<file path="src/rtl/rx192_train_detect.sv">
// rx192_train_detect: locks onto the ESC -> IDLE -> SYNC training sequence of a
// 192-bit word stream, then forwards payload words over a valid/ready handshake.
module rx192_train_detect #(
  parameter logic [47:0] ESC_WORD  = 48'hFBFB_FBFB_FBFB,
  parameter logic [47:0] IDLE_WORD = 48'h0707_0707_0707,
  parameter logic [47:0] SYNC_WORD = 48'hA5A5_A5A5_A000,
  parameter int unsigned ESC_CNT   = 4,
  parameter int unsigned IDLE_CNT  = 4,
  parameter int unsigned SYNC_CNT  = 4
) (
  input  logic         clk,
  input  logic         reset_n,
  input  logic [191:0] in_data,
  input  logic         in_txen,
  output logic         ideal,
  output logic [191:0] out_data,
  output logic         out_valid,
  input  logic         out_ready,
  output logic         link_up,
  output logic [2:0]   state,
  output logic [7:0]   err_cnt
);
  typedef enum logic [2:0] {HUNT = 3'd0, ESC = 3'd1, IDLE = 3'd2, SYNC = 3'd3, LINK = 3'd4} state_t;

  state_t         r_state, w_nstate;
  logic [7:0]     r_cnt, w_ncnt, r_err;
  logic           r_link, r_valid;
  logic [191:0]   r_data;
  logic           w_acc, w_esc, w_idle, w_sync, w_err, w_fwd;
  logic [7:0]     w_cnt_inc, w_err_inc;

  // a word is a training word only when all four chars carry the pattern
  assign w_esc     = in_data == {4{ESC_WORD}};
  assign w_idle    = in_data == {4{IDLE_WORD}};
  assign w_sync    = in_data == {4{SYNC_WORD}};
  assign ideal     = !r_link | !r_valid | out_ready;
  assign w_acc     = in_txen & ideal;
  assign w_cnt_inc = (r_cnt == 8'hFF) ? r_cnt : r_cnt + 8'd1;
  assign w_err_inc = (r_err == 8'hFF) ? r_err : r_err + 8'd1;

  always_comb begin
    w_nstate = r_state;
    w_ncnt   = r_cnt;
    w_err    = 1'b0;
    w_fwd    = 1'b0;
    if (w_acc) begin
      case (r_state)
        HUNT: if (w_esc) begin w_nstate = ESC; w_ncnt = 8'd1; end
        ESC:
          if (w_esc) w_ncnt = w_cnt_inc;
          else if (w_idle && r_cnt >= 8'(ESC_CNT)) begin w_nstate = IDLE; w_ncnt = 8'd1; end
          else begin w_nstate = HUNT; w_ncnt = 8'd0; w_err = 1'b1; end
        IDLE:
          if (w_idle) w_ncnt = w_cnt_inc;
          else if (w_sync && r_cnt >= 8'(IDLE_CNT)) begin
            w_nstate = (SYNC_CNT == 1) ? LINK : SYNC;
            w_ncnt   = 8'd1;
          end
          else if (w_esc) begin w_nstate = ESC; w_ncnt = 8'd1; w_err = 1'b1; end
          else begin w_nstate = HUNT; w_ncnt = 8'd0; w_err = 1'b1; end
        SYNC:
          if (w_sync && ({1'b0, r_cnt} + 9'd1) == 9'(SYNC_CNT)) w_nstate = LINK;
          else if (w_sync) w_ncnt = w_cnt_inc;
          else if (w_esc) begin w_nstate = ESC; w_ncnt = 8'd1; w_err = 1'b1; end
          else begin w_nstate = HUNT; w_ncnt = 8'd0; w_err = 1'b1; end
        LINK:
          if (w_esc) begin w_nstate = ESC; w_ncnt = 8'd1; end
          else w_fwd = 1'b1;
        default: begin w_nstate = HUNT; w_ncnt = 8'd0; end
      endcase
    end
  end

  always_ff @(posedge clk) begin
    if (!reset_n) begin
      r_state <= HUNT;
      r_cnt   <= 8'd0;
      r_err   <= 8'd0;
      r_link  <= 1'b0;
      r_valid <= 1'b0;
      r_data  <= '0;
    end else begin
      r_state <= w_nstate;
      r_cnt   <= w_ncnt;
      r_link  <= w_nstate == LINK;
      if (w_err) r_err <= w_err_inc;
      if (w_fwd) r_data <= in_data;
      r_valid <= w_fwd | (r_valid & !out_ready);
    end
  end

  assign out_data  = r_data;
  assign out_valid = r_valid;
  assign link_up   = r_link;
  assign state     = r_state;
  assign err_cnt   = r_err;
endmodule

</file>
<file path="config.mk">
export PLATFORM = asap7
export DESIGN_NAME = rx192_train_detect
export DESIGN_NICKNAME = d
export VERILOG_FILES = /design/src/rtl/rx192_train_detect.sv
export SDC_FILE = /design/constraint.sdc
export NUM_CORES = 1
export LEC_CHECK = 0
export ABC_AREA = 1
export ABC_CLOCK_PERIOD_IN_PS = 460
export BUFFER_PORTS_ARGS = -buffer_cell BUFx2_ASAP7_75t_R
export CORE_ASPECT_RATIO = 0.5
export CORE_MARGIN = 0.75
export CORE_UTILIZATION = 55
export CORNER = BC
export CTS_BUF_LIST = BUFx4_ASAP7_75t_R BUFx8_ASAP7_75t_R
export DETAILED_ROUTE_END_ITERATION = 8
export PLACE_DENSITY = 0.84
export SYNTH_ARGS = -nofsm -noshare
export SYNTH_HDL_FRONTEND = slang
export SYNTH_SLANG_ARGS = --single-unit
</file>
<file path="constraint.sdc">
# times in ps, capacitances in fF
create_clock -name clk -period 460 [get_ports clk]
set_clock_uncertainty 10 [all_clocks]
set_input_delay 23 -clock clk [delete_from_list [all_inputs] [get_ports clk]]
set_output_delay 23 -clock clk [all_outputs]
set_load 2 [all_outputs]
</file>
==> results.md, run 1 <==
* Status: complete, but fails checks
* Failing checks: max-slew violations
* Worst path bufs/invs at 5
* Total wire length at 6530 um
* Grt total ovfl at 0
* # IOs at 402
* IO Port Bufs at 401
* Synthesized flop and latch total at 213
* WS Path Type: in2reg
* WL M2 at 1960 um
* Clock tree buffer depth at 3
* CTS H-Tree Depth at 1
* # fillers at 1,856
* Syn nets at 2,157
* Latest clock arrival within the worst-skew pair at 64 ps
* XOR/XNOR Fraction of Synth Area at 0.00608
* Crit-path cells: BUFx2, BUFx2, BUFx2, INVx1, NOR2x1, NAND2x1, NOR2x1, NAND2x1, NOR2x1, NAND2x2, NOR2x2, AOI21x1, AND2x6, BUFx6f, NAND2x1, OA211x2
* Resized cells post-CTS at 0
* Core area at 381 um^2
* Netlist Area Pre-Place at 211 um^2
* Largest stage delay, worst path at 42 ps
* Critical path fanouts, max at 88
* Die Area at 449 um^2
* Initial Util at 0.554
* CTS tree: done
* Max Cap Violations at 0
* # DRC at 0
* Largest family of logic cells by synthesized area: simple AND/OR/NAND/NOR gates
* CP endpoint kind: flop
* Post-synthesis compound-gate area fraction at 0.137
* GP Congestion at 0.674
* Worst-margin pin slew at 334 ps
* RSZ-0062 raised after global routing: no
* PD cells at 5930 nW/um^2
* NumNets Final at 2,796
* Post-CTS setup buffers at 0
* Netlist cell types at 31
* Yosys top cell by area: DFFHQNx1
* Post-route minimum period at 298 ps
* CTS clk-pin slew, worst paths at 12 ps
* Area Overhead vs Synth at 24.9%
* Worst path required time at 510 ps
* Synth Warn # at 1
* Final setup viols at 0
* Hold crit path type: in2reg
* N_diodes at 0
* Die X at 29.2 um
* Pwr Total at 1.56 mW
* Post-route ant nets at 0
* Routed M4 length at 990 um
* Share of layout cells above drive strength 1 at 0.386
* 1st-pass router iterations at 4
* Overall routing resource usage at 0.170
* WL/cell at 2.38 um
* Via Count at 19,800
* Die height at 15.4 um
* M3 WL at 3110 um
* Mean Syn Cell Area at 0.108 um^2
* Vias/cell at 7.23
* CP Launch Type: input port
* DP Wirelength at 4860 um
* Row count at 51
* DR iter-0 viols at 442
* Vias in the first global route at 18,300
* Sequential area share after synthesis at 0.294
* Peak supply drop at 0.00271 V
* WP data arrival at 348 ps
* Slowest CP cell: AND2x6
* Synth top area cells: DFFHQNx1, NAND2x1, NOR2x1
* Total CTS buffers at 24
* Clock sink count at 213
* Cts hold-fix bufs at 270
* Yosys top cell area share at 0.294
* Root Driver: BUFx8
* Post-synthesis adder-cell area fraction at 0
* Cells after synthesis at 1,961
* Crit share post-route at 0.648
* Simple-gate share of the synthesized area at 0.429
* FMAX at 3.35 GHz
* Crit path max-delay family: simple AND/OR/NAND/NOR gates
* Final hold vios at 0
* Max_slew headroom at -0.0423
* First-pass GRT wire length at 9500 um
* Setup TNS at 0 ps
* Static Leak at 174 nW
* Slew Viols, Final at 27
* Largest net degree at the start of global routing at 192
-- sequential cells by signal (all words and copies together), names as in the netlist --
signal	count
out_data	192
err_cnt	8
r_cnt	8
state	3
link_up	1
out_valid	1
-- worst reg2reg max path: cells and delay by family, from the launching register on --
family,cells,stage delay (ps)
AO/OA/AOI/OAI,2,35
AND/OR/NAND/NOR,3,89
flip-flops,1,53
buffers and inverters,2,93
-- area by class of cell --
type | instances | area [um^2] | area share
clock inverters | 5 | 0.365 | 0.00138
flip-flops and latches | 213 | 62.1 | 0.235
multi-input cells | 1223 | 121 | 0.458
clock buffers | 38 | 6.14 | 0.0233
repair buffers | 685 | 50.6 | 0.192
well taps | 128 | 3.73 | 0.0142
inverters | 453 | 20.1 | 0.0761
-- power by group --
part | internal [mW] | total, mW | switching, mW
Combinational | 0.0994 | 0.251 | 0.151
Sequential | 0.698 | 0.698 | 0.0000000000000000132
Clock | 0.343 | 0.614 | 0.270
Total | 1.14 | 1.56 | 0.422
-- metal layers --
layer	GRT usage	vias up	part of all wire
M7	0	-	0
M6	0	0	0.00061
M5	0.0579	8	0.070
M4	0.0587	491	0.15
M3	0.360	1945	0.48
M2	0.351	10100	0.30
M1	-	7315	-
-- logic make-up after synthesis --
| kind of cell | after synthesis |
|---|---|
| compound gates | 249 |
| xor+xnor | 8 |
| buf+inv | 525 |
| flops | 213 |
| simple gates | 966 |
-- path summary, 6_finish.rpt --
kind	startpoint	endpoint	slack [ps]	cells past startpoint
worst max-delay path	in_data[60]	out_data[4]	162	16
worst min-delay path	in_data[3]	out_data[3]	2	5
worst max register to register	state[1]	out_data[17]	171	7
worst min register to register	err_cnt[7]	err_cnt[7]	27	1
-- synth_stat cells, drive strengths merged --
cell and instances:
NAND2 484, INV 453, NOR2 285, DFFHQN 213, OA211 192, BUF 72
AND4 54, AND2 41, AND3 38, AOI21 33, NAND3 32, NOR3 17
OAI21 12, OR4 11, XOR2 8, OA21 6, AO21 5, OR3 3
AOI211 1, OR5 1
-- cells in the final DEF, fill, tap and decap left out, types with 8 or more instances in the layout --
master	Yosys	layout
BUFx8	0	31
BUFx2	41	672
AND4x1	54	54
AOI21x1	33	33
BUFx6f	10	8
NAND2x1	468	468
INVx1	440	440
AND3x1	38	38
XOR2x2	8	8
OR4x1	11	11
DFFHQNx1	213	213
NOR3x1	16	16
OA211x2	192	192
INVx2	11	14
AND2x2	39	39
NOR2x1	279	279
NAND2x2	16	16
NAND3x1	32	32
OAI21x1	12	12
-- per-stage QoR --
stage                     hold WS, ps  cell area, um^2  cells   util  worst slack [ps]
after floorplan                  24.9              211   1961      -               222
after global placement           26.0              237   2430  0.622               136
after detailed placement         27.6              237   2430  0.622               137
after CTS                     0.00158              264   2743  0.691               181
after global routing             1.26              264   2745  0.691               161
final                            2.12              264   2745  0.691               162
Note: power is estimated with default switching activity, not from simulation.
==> run 2: changes to the inputs <==
ABC_CLOCK_PERIOD_IN_PS = 280   (was 460)
clock period = 280 ps   (was 460 ps; I/O delays follow)
==> results.md, run 2 (same netlist as run 1, synthesis figures left out) <==
* Largest stage delay, worst path at 45 ps
* DR iter-0 viols at 415
* Worst r2r dst: err_cnt[6]
* Root Driver: BUFx8
* DP Wirelength at 4890 um
* # IOs at 402
* Worst-margin pin slew at 156 ps
* First-pass GRT wire length at 10,000 um
* Grt total ovfl at 0
* R2R Path Start: r_cnt[4]
* Latest clock arrival within the worst-skew pair at 64 ps
* CTS tree: done
* CP endpoint kind: flop
* Final Instance Area at 276 um^2
* Post-route minimum period at 248 ps
* Critical path fanouts, max at 7
* WL/cell at 2.39 um
* Die X at 29.2 um
* # DRC at 0
* Worst path bufs/invs at 1
* Static Leak at 183 nW
* Max Cap Violations at 0
* Worst path required time at 322 ps
* Most frequent cells in the layout: BUFx2, NAND2x1, INVx1
* Post-CTS setup buffers at 0
* Share of layout cells above drive strength 1 at 0.419
* Core area at 381 um^2
* FMAX at 4.03 GHz
* CTS clk-pin slew, worst paths at 14 ps
* Die height at 15.4 um
* Die Area at 449 um^2
* Crit path max-delay family: simple AND/OR/NAND/NOR gates
* Total wire length at 6920 um
* Via Count at 20,900
* Final hold vios at 0
* Initial Util at 0.554
* Max reg flops at 192
* Slew Viols, Final at 0
* NumNets Final at 2,944
* Hold crit path type: in2reg
* Vias in the first global route at 19,200
* # fillers at 1,634
* Overall routing resource usage at 0.181
* Storage element area at 62.1 um^2
* Peak supply drop at 0.00410 V
* Post-route ant nets at 0
* Reg2reg path depth at 8
* PD cells at 9530 nW/um^2
* Crit share post-route at 0.887
* R2r setup slk at 32 ps
* CTS H-Tree Depth at 1
* Slowest CP cell: DFFHQNx1
* N_diodes at 0
* WP data arrival at 290 ps
* GP Congestion at 0.657
* Row count at 51
* Multi-input gate area at 121 um^2
* WS Path Type: reg2reg
* 1st-pass router iterations at 4
* Area Overhead vs Synth at 30.8%
* Crit-path cells: AND4x1, AND3x1, INVx1, NAND3x1, AOI21x1, AOI21x1, NAND2x1, AOI21x1
* Resized cells post-CTS at 0
* Hold Path End: out_data[97]
* Vias/cell at 7.21
* Clock sink count at 213
* IO Port Bufs at 401
* Cts hold-fix bufs at 405
* Clock tree buffer depth at 3
* Max_slew headroom at 0.514
* CP Launch Type: flop
* Worst path depth at 8
* RSZ-0062 raised after global routing: no
* Total CTS buffers at 24
* Hold path depth at 6
* Most Frequent Cell on Critical Path: AOI21x1
* Largest net degree at the start of global routing at 85
* Placed Area at 240 um^2
* Most common cell after layout, fill and taps aside: BUFx2
* Setup TNS at 0 ps
* Hold path start: in_data[97]
* Final setup viols at 0
* Status: completed
==> run 2: cell types whose count changed in the layout (fill, tap and decap cells not counted), sizes merged <==
cell	change
BUF	+150
INV	-3
==> run 2: worst max-delay path by stage <==
| stage | endpoint | slack, ps | startpoint |
|---|---|---|---|
| 6_report | err_cnt[6] | 32 | r_cnt[4] |
| 5_1_grt | r_cnt[1] | 26 | r_cnt[2] |
| 4_1_cts | r_cnt[1] | 35 | r_cnt[2] |
| 3_5_place_dp | out_data[112] | 7 | in_data[176] |
| 3_3_place_gp | err_cnt[0] | 10 | in_data[176] |
| 2_1_floorplan | r_cnt[1] | 49 | r_cnt[2] |
==> run 2: power by group <==
group | switching, mW | leakage [nW] | total [mW] | internal [mW]
clock | 0.440 | 5.54 | 1.02 | 0.582
sequential | 0.0000000000000000205 | 35.2 | 1.15 | 1.15
combinational | 0.264 | 143 | 0.463 | 0.199
total | 0.705 | 183 | 2.63 | 1.93
==> run 2: final cells by class <==
type                    instances  area share
clock buffers                  40      0.0232
clock inverters                 2    0.000422
inverters                     453      0.0726
multi-input cells            1223       0.437
flip-flops and latches        213       0.225
well taps                     128      0.0135
repair buffers                833       0.228
==> run 2: worst register-to-register path, stage delays in order (launching register included) <==
cell,delay (ps)
DFFHQNx1,45
AND4x1,29
AND3x1,33
INVx1,21
NAND3x1,29
AOI21x1,15
AOI21x1,30
NAND2x1,14
AOI21x1,10
==> run 2: metrics by stage <==
stage          power, mW  hold WS (ps)  std cells  worst slack (ps)  utilization
2_1_floorplan       1.35          15.9       1961              48.6            -
6_report            2.63          1.23       2892              31.6        0.724
5_1_grt             2.67         0.117       2892              26.5        0.724
3_3_place_gp        1.50          26.1       2444              10.4        0.629
3_5_place_dp        1.51          26.4       2444              6.70        0.629
4_1_cts             2.60        0.0542       2891              35.5        0.724
==> run 2: metal layers <==
metal  global-route usage  wire [um]  part of all wire  up-vias
M7                      0          0                 0        -
M6                      0          4           0.00058        0
M5                 0.0729        546             0.079        6
M2                  0.357       2000              0.29    10500
M3                  0.384       3300              0.48     2146
M4                 0.0662       1060              0.15      603
M1                      -          -                 -     7610
==> run 3: changes to the inputs <==
ABC_CLOCK_PERIOD_IN_PS = 230   (was 280)
CELL_PAD_IN_SITES_DETAIL_PLACEMENT = 0   (was default)
CELL_PAD_IN_SITES_GLOBAL_PLACEMENT = 1   (was default)
CORE_UTILIZATION = 42   (was 55)
PLACE_DENSITY = 0.86   (was 0.84)
clock period = 230 ps   (was 280 ps; I/O delays follow)
==> results.md, run 3 (same netlist as run 1, synthesis figures left out) <==
* Total CTS buffers at 24
* Hold crit path type: in2reg
* Max_slew headroom at 0.757
* Final setup viols at 0
* GR M4 Demand/Resource at 0.0369
* Root Driver: BUFx8
* Vias/cell at 6.55
* Worst-margin pin slew at 77.8 ps
* WS Path Type: reg2reg
* Total wire length at 6990 um
* Die height at 17.4 um
* Row count at 58
* Global route hottest layer: M2
* Status: completed
* Overall routing resource usage at 0.142
* FMAX at 4.42 GHz
* CP endpoint kind: flop
* CP Launch Type: flop
* Clock sink count at 213
* Static Leak at 211 nW
* Pwr Total at 3.25 mW
* Vias in the first global route at 19,600
* Worst path required time at 278 ps
* Finished Core Util at 0.616
* Critical path fanouts, max at 10
* N_diodes at 0
* RSZ-0062 raised after global routing: yes
* Most frequent cells in the layout: BUFx2, NAND2x1, INVx1
* CTS H-Tree Depth at 1
* Latest clock arrival within the worst-skew pair at 64 ps
* Die Area at 576 um^2
* Setup TNS at 0 ps
* Core area at 496 um^2
* Final hold vios at 0
* DP Wirelength at 5490 um
* 1st-pass router iterations at 4
* CTS clk-pin slew, worst paths at 13 ps
* WL/cell at 2.16 um
* IO Port Bufs at 401
* Largest net degree at the start of global routing at 48
* DR iter-0 viols at 353
* WP data arrival at 274 ps
* CTS tree: done
* Initial Util at 0.425
* # IOs at 402
* Post-route minimum period at 226 ps
* Clock tree buffer depth at 3
* Share of layout cells above drive strength 1 at 0.481
* Area Overhead vs Synth at 44.7%
* Peak supply drop at 0.00567 V
* Most common cell after layout, fill and taps aside: BUFx2
* Max Cap Violations at 0
* Grt total ovfl at 0
* Die X at 33.2 um
* NumNets Final at 3,271
* PD cells at 10,600 nW/um^2
* Via Count at 21,200
* M2 Use GR at 0.303
* # DRC at 0
* First-pass GRT wire length at 10,200 um
* Slew Viols, Final at 0
* Post-route ant nets at 0
* Crit share post-route at 0.984
* Max reg flops at 192
* M3 Use GR at 0.300
* GP Congestion at 0.647
[run 3: cell types whose count changed in the layout (fill, tap and decap cells not counted)]
cell and delta:
BUFx3 +345, BUFx2 -41, BUFx6f +24, BUFx24 -5, BUFx8 -4, AND3x1 -3, AND3x4 +2, BUFx10 +2
AND2x4 +1, AND3x2 +1, BUFx4f +1, INVx1 -1, INVx3 +1, INVx6 +1
[run 3: power breakdown]
| group | internal (mW) | switching, mW |
|---|---|---|
| combinational | 0.354 | 0.342 |
| clock | 0.636 | 0.524 |
| sequential | 1.40 | 0.0000000000000000212 |
| total | 2.39 | 0.866 |
[run 3: path summary, 6_finish.rpt]
check,startpoint,end,slack (ps),cells after the start
max,out_valid,out_data[117],4,9
min,in_data[138],out_data[138],2,6
max reg2reg,out_valid,out_data[117],4,9
min reg2reg,err_cnt[7],err_cnt[7],27,1
[run 3: final cells by class]
class                           instances  area, um^2
Sequential cell                       213        62.1
Timing Repair Buffer                 1159        92.1
Clock buffer                           36        5.72
Fill cell                            2589         191
Tap cell                              146        4.26
Inverter                              453        20.1
Clock inverter                          3       0.248
Multi-Input combinational cell       1224         121
[run 3: per-layer routing]
metal / share of wire / wire (um)
M2: 0.34 / 2370
M6: 0.00043 / 3
M4: 0.11 / 782
M5: 0.067 / 470
M7: 0.00029 / 2
M3: 0.48 / 3360
[run 3: metrics by stage]
stage               area (um^2)  std cells  hold slack [ps]  setup WS [ps]
floorplan                   211       1961             13.4          0.957
global placement            272       2823             25.6          -28.5
detailed placement          272       2823             27.0          -29.6
CTS                         305       3227           0.0188          0.559
global route                306       3234            0.636         -0.781
finish                      306       3234             2.04           3.64
[run 3: critical path: stages (launching register included)]
cell      delay, ps
DFFHQNx1         42
NOR2x1           15
NAND2x1          19
AND3x4           26
AND2x6           24
BUFx3            19
BUFx6f           16
NAND2x1           6
OA211x2          25
BUFx2            14
[run 3: what timing repair did]
action / in CTS / in global routing
gates resized for setup: 0 / 8
hold buffers: 365 / 0
setup buffers: 0 / 6
setup endpoints to repair: 0 / 62
hold endpoints to repair: 190 / 0
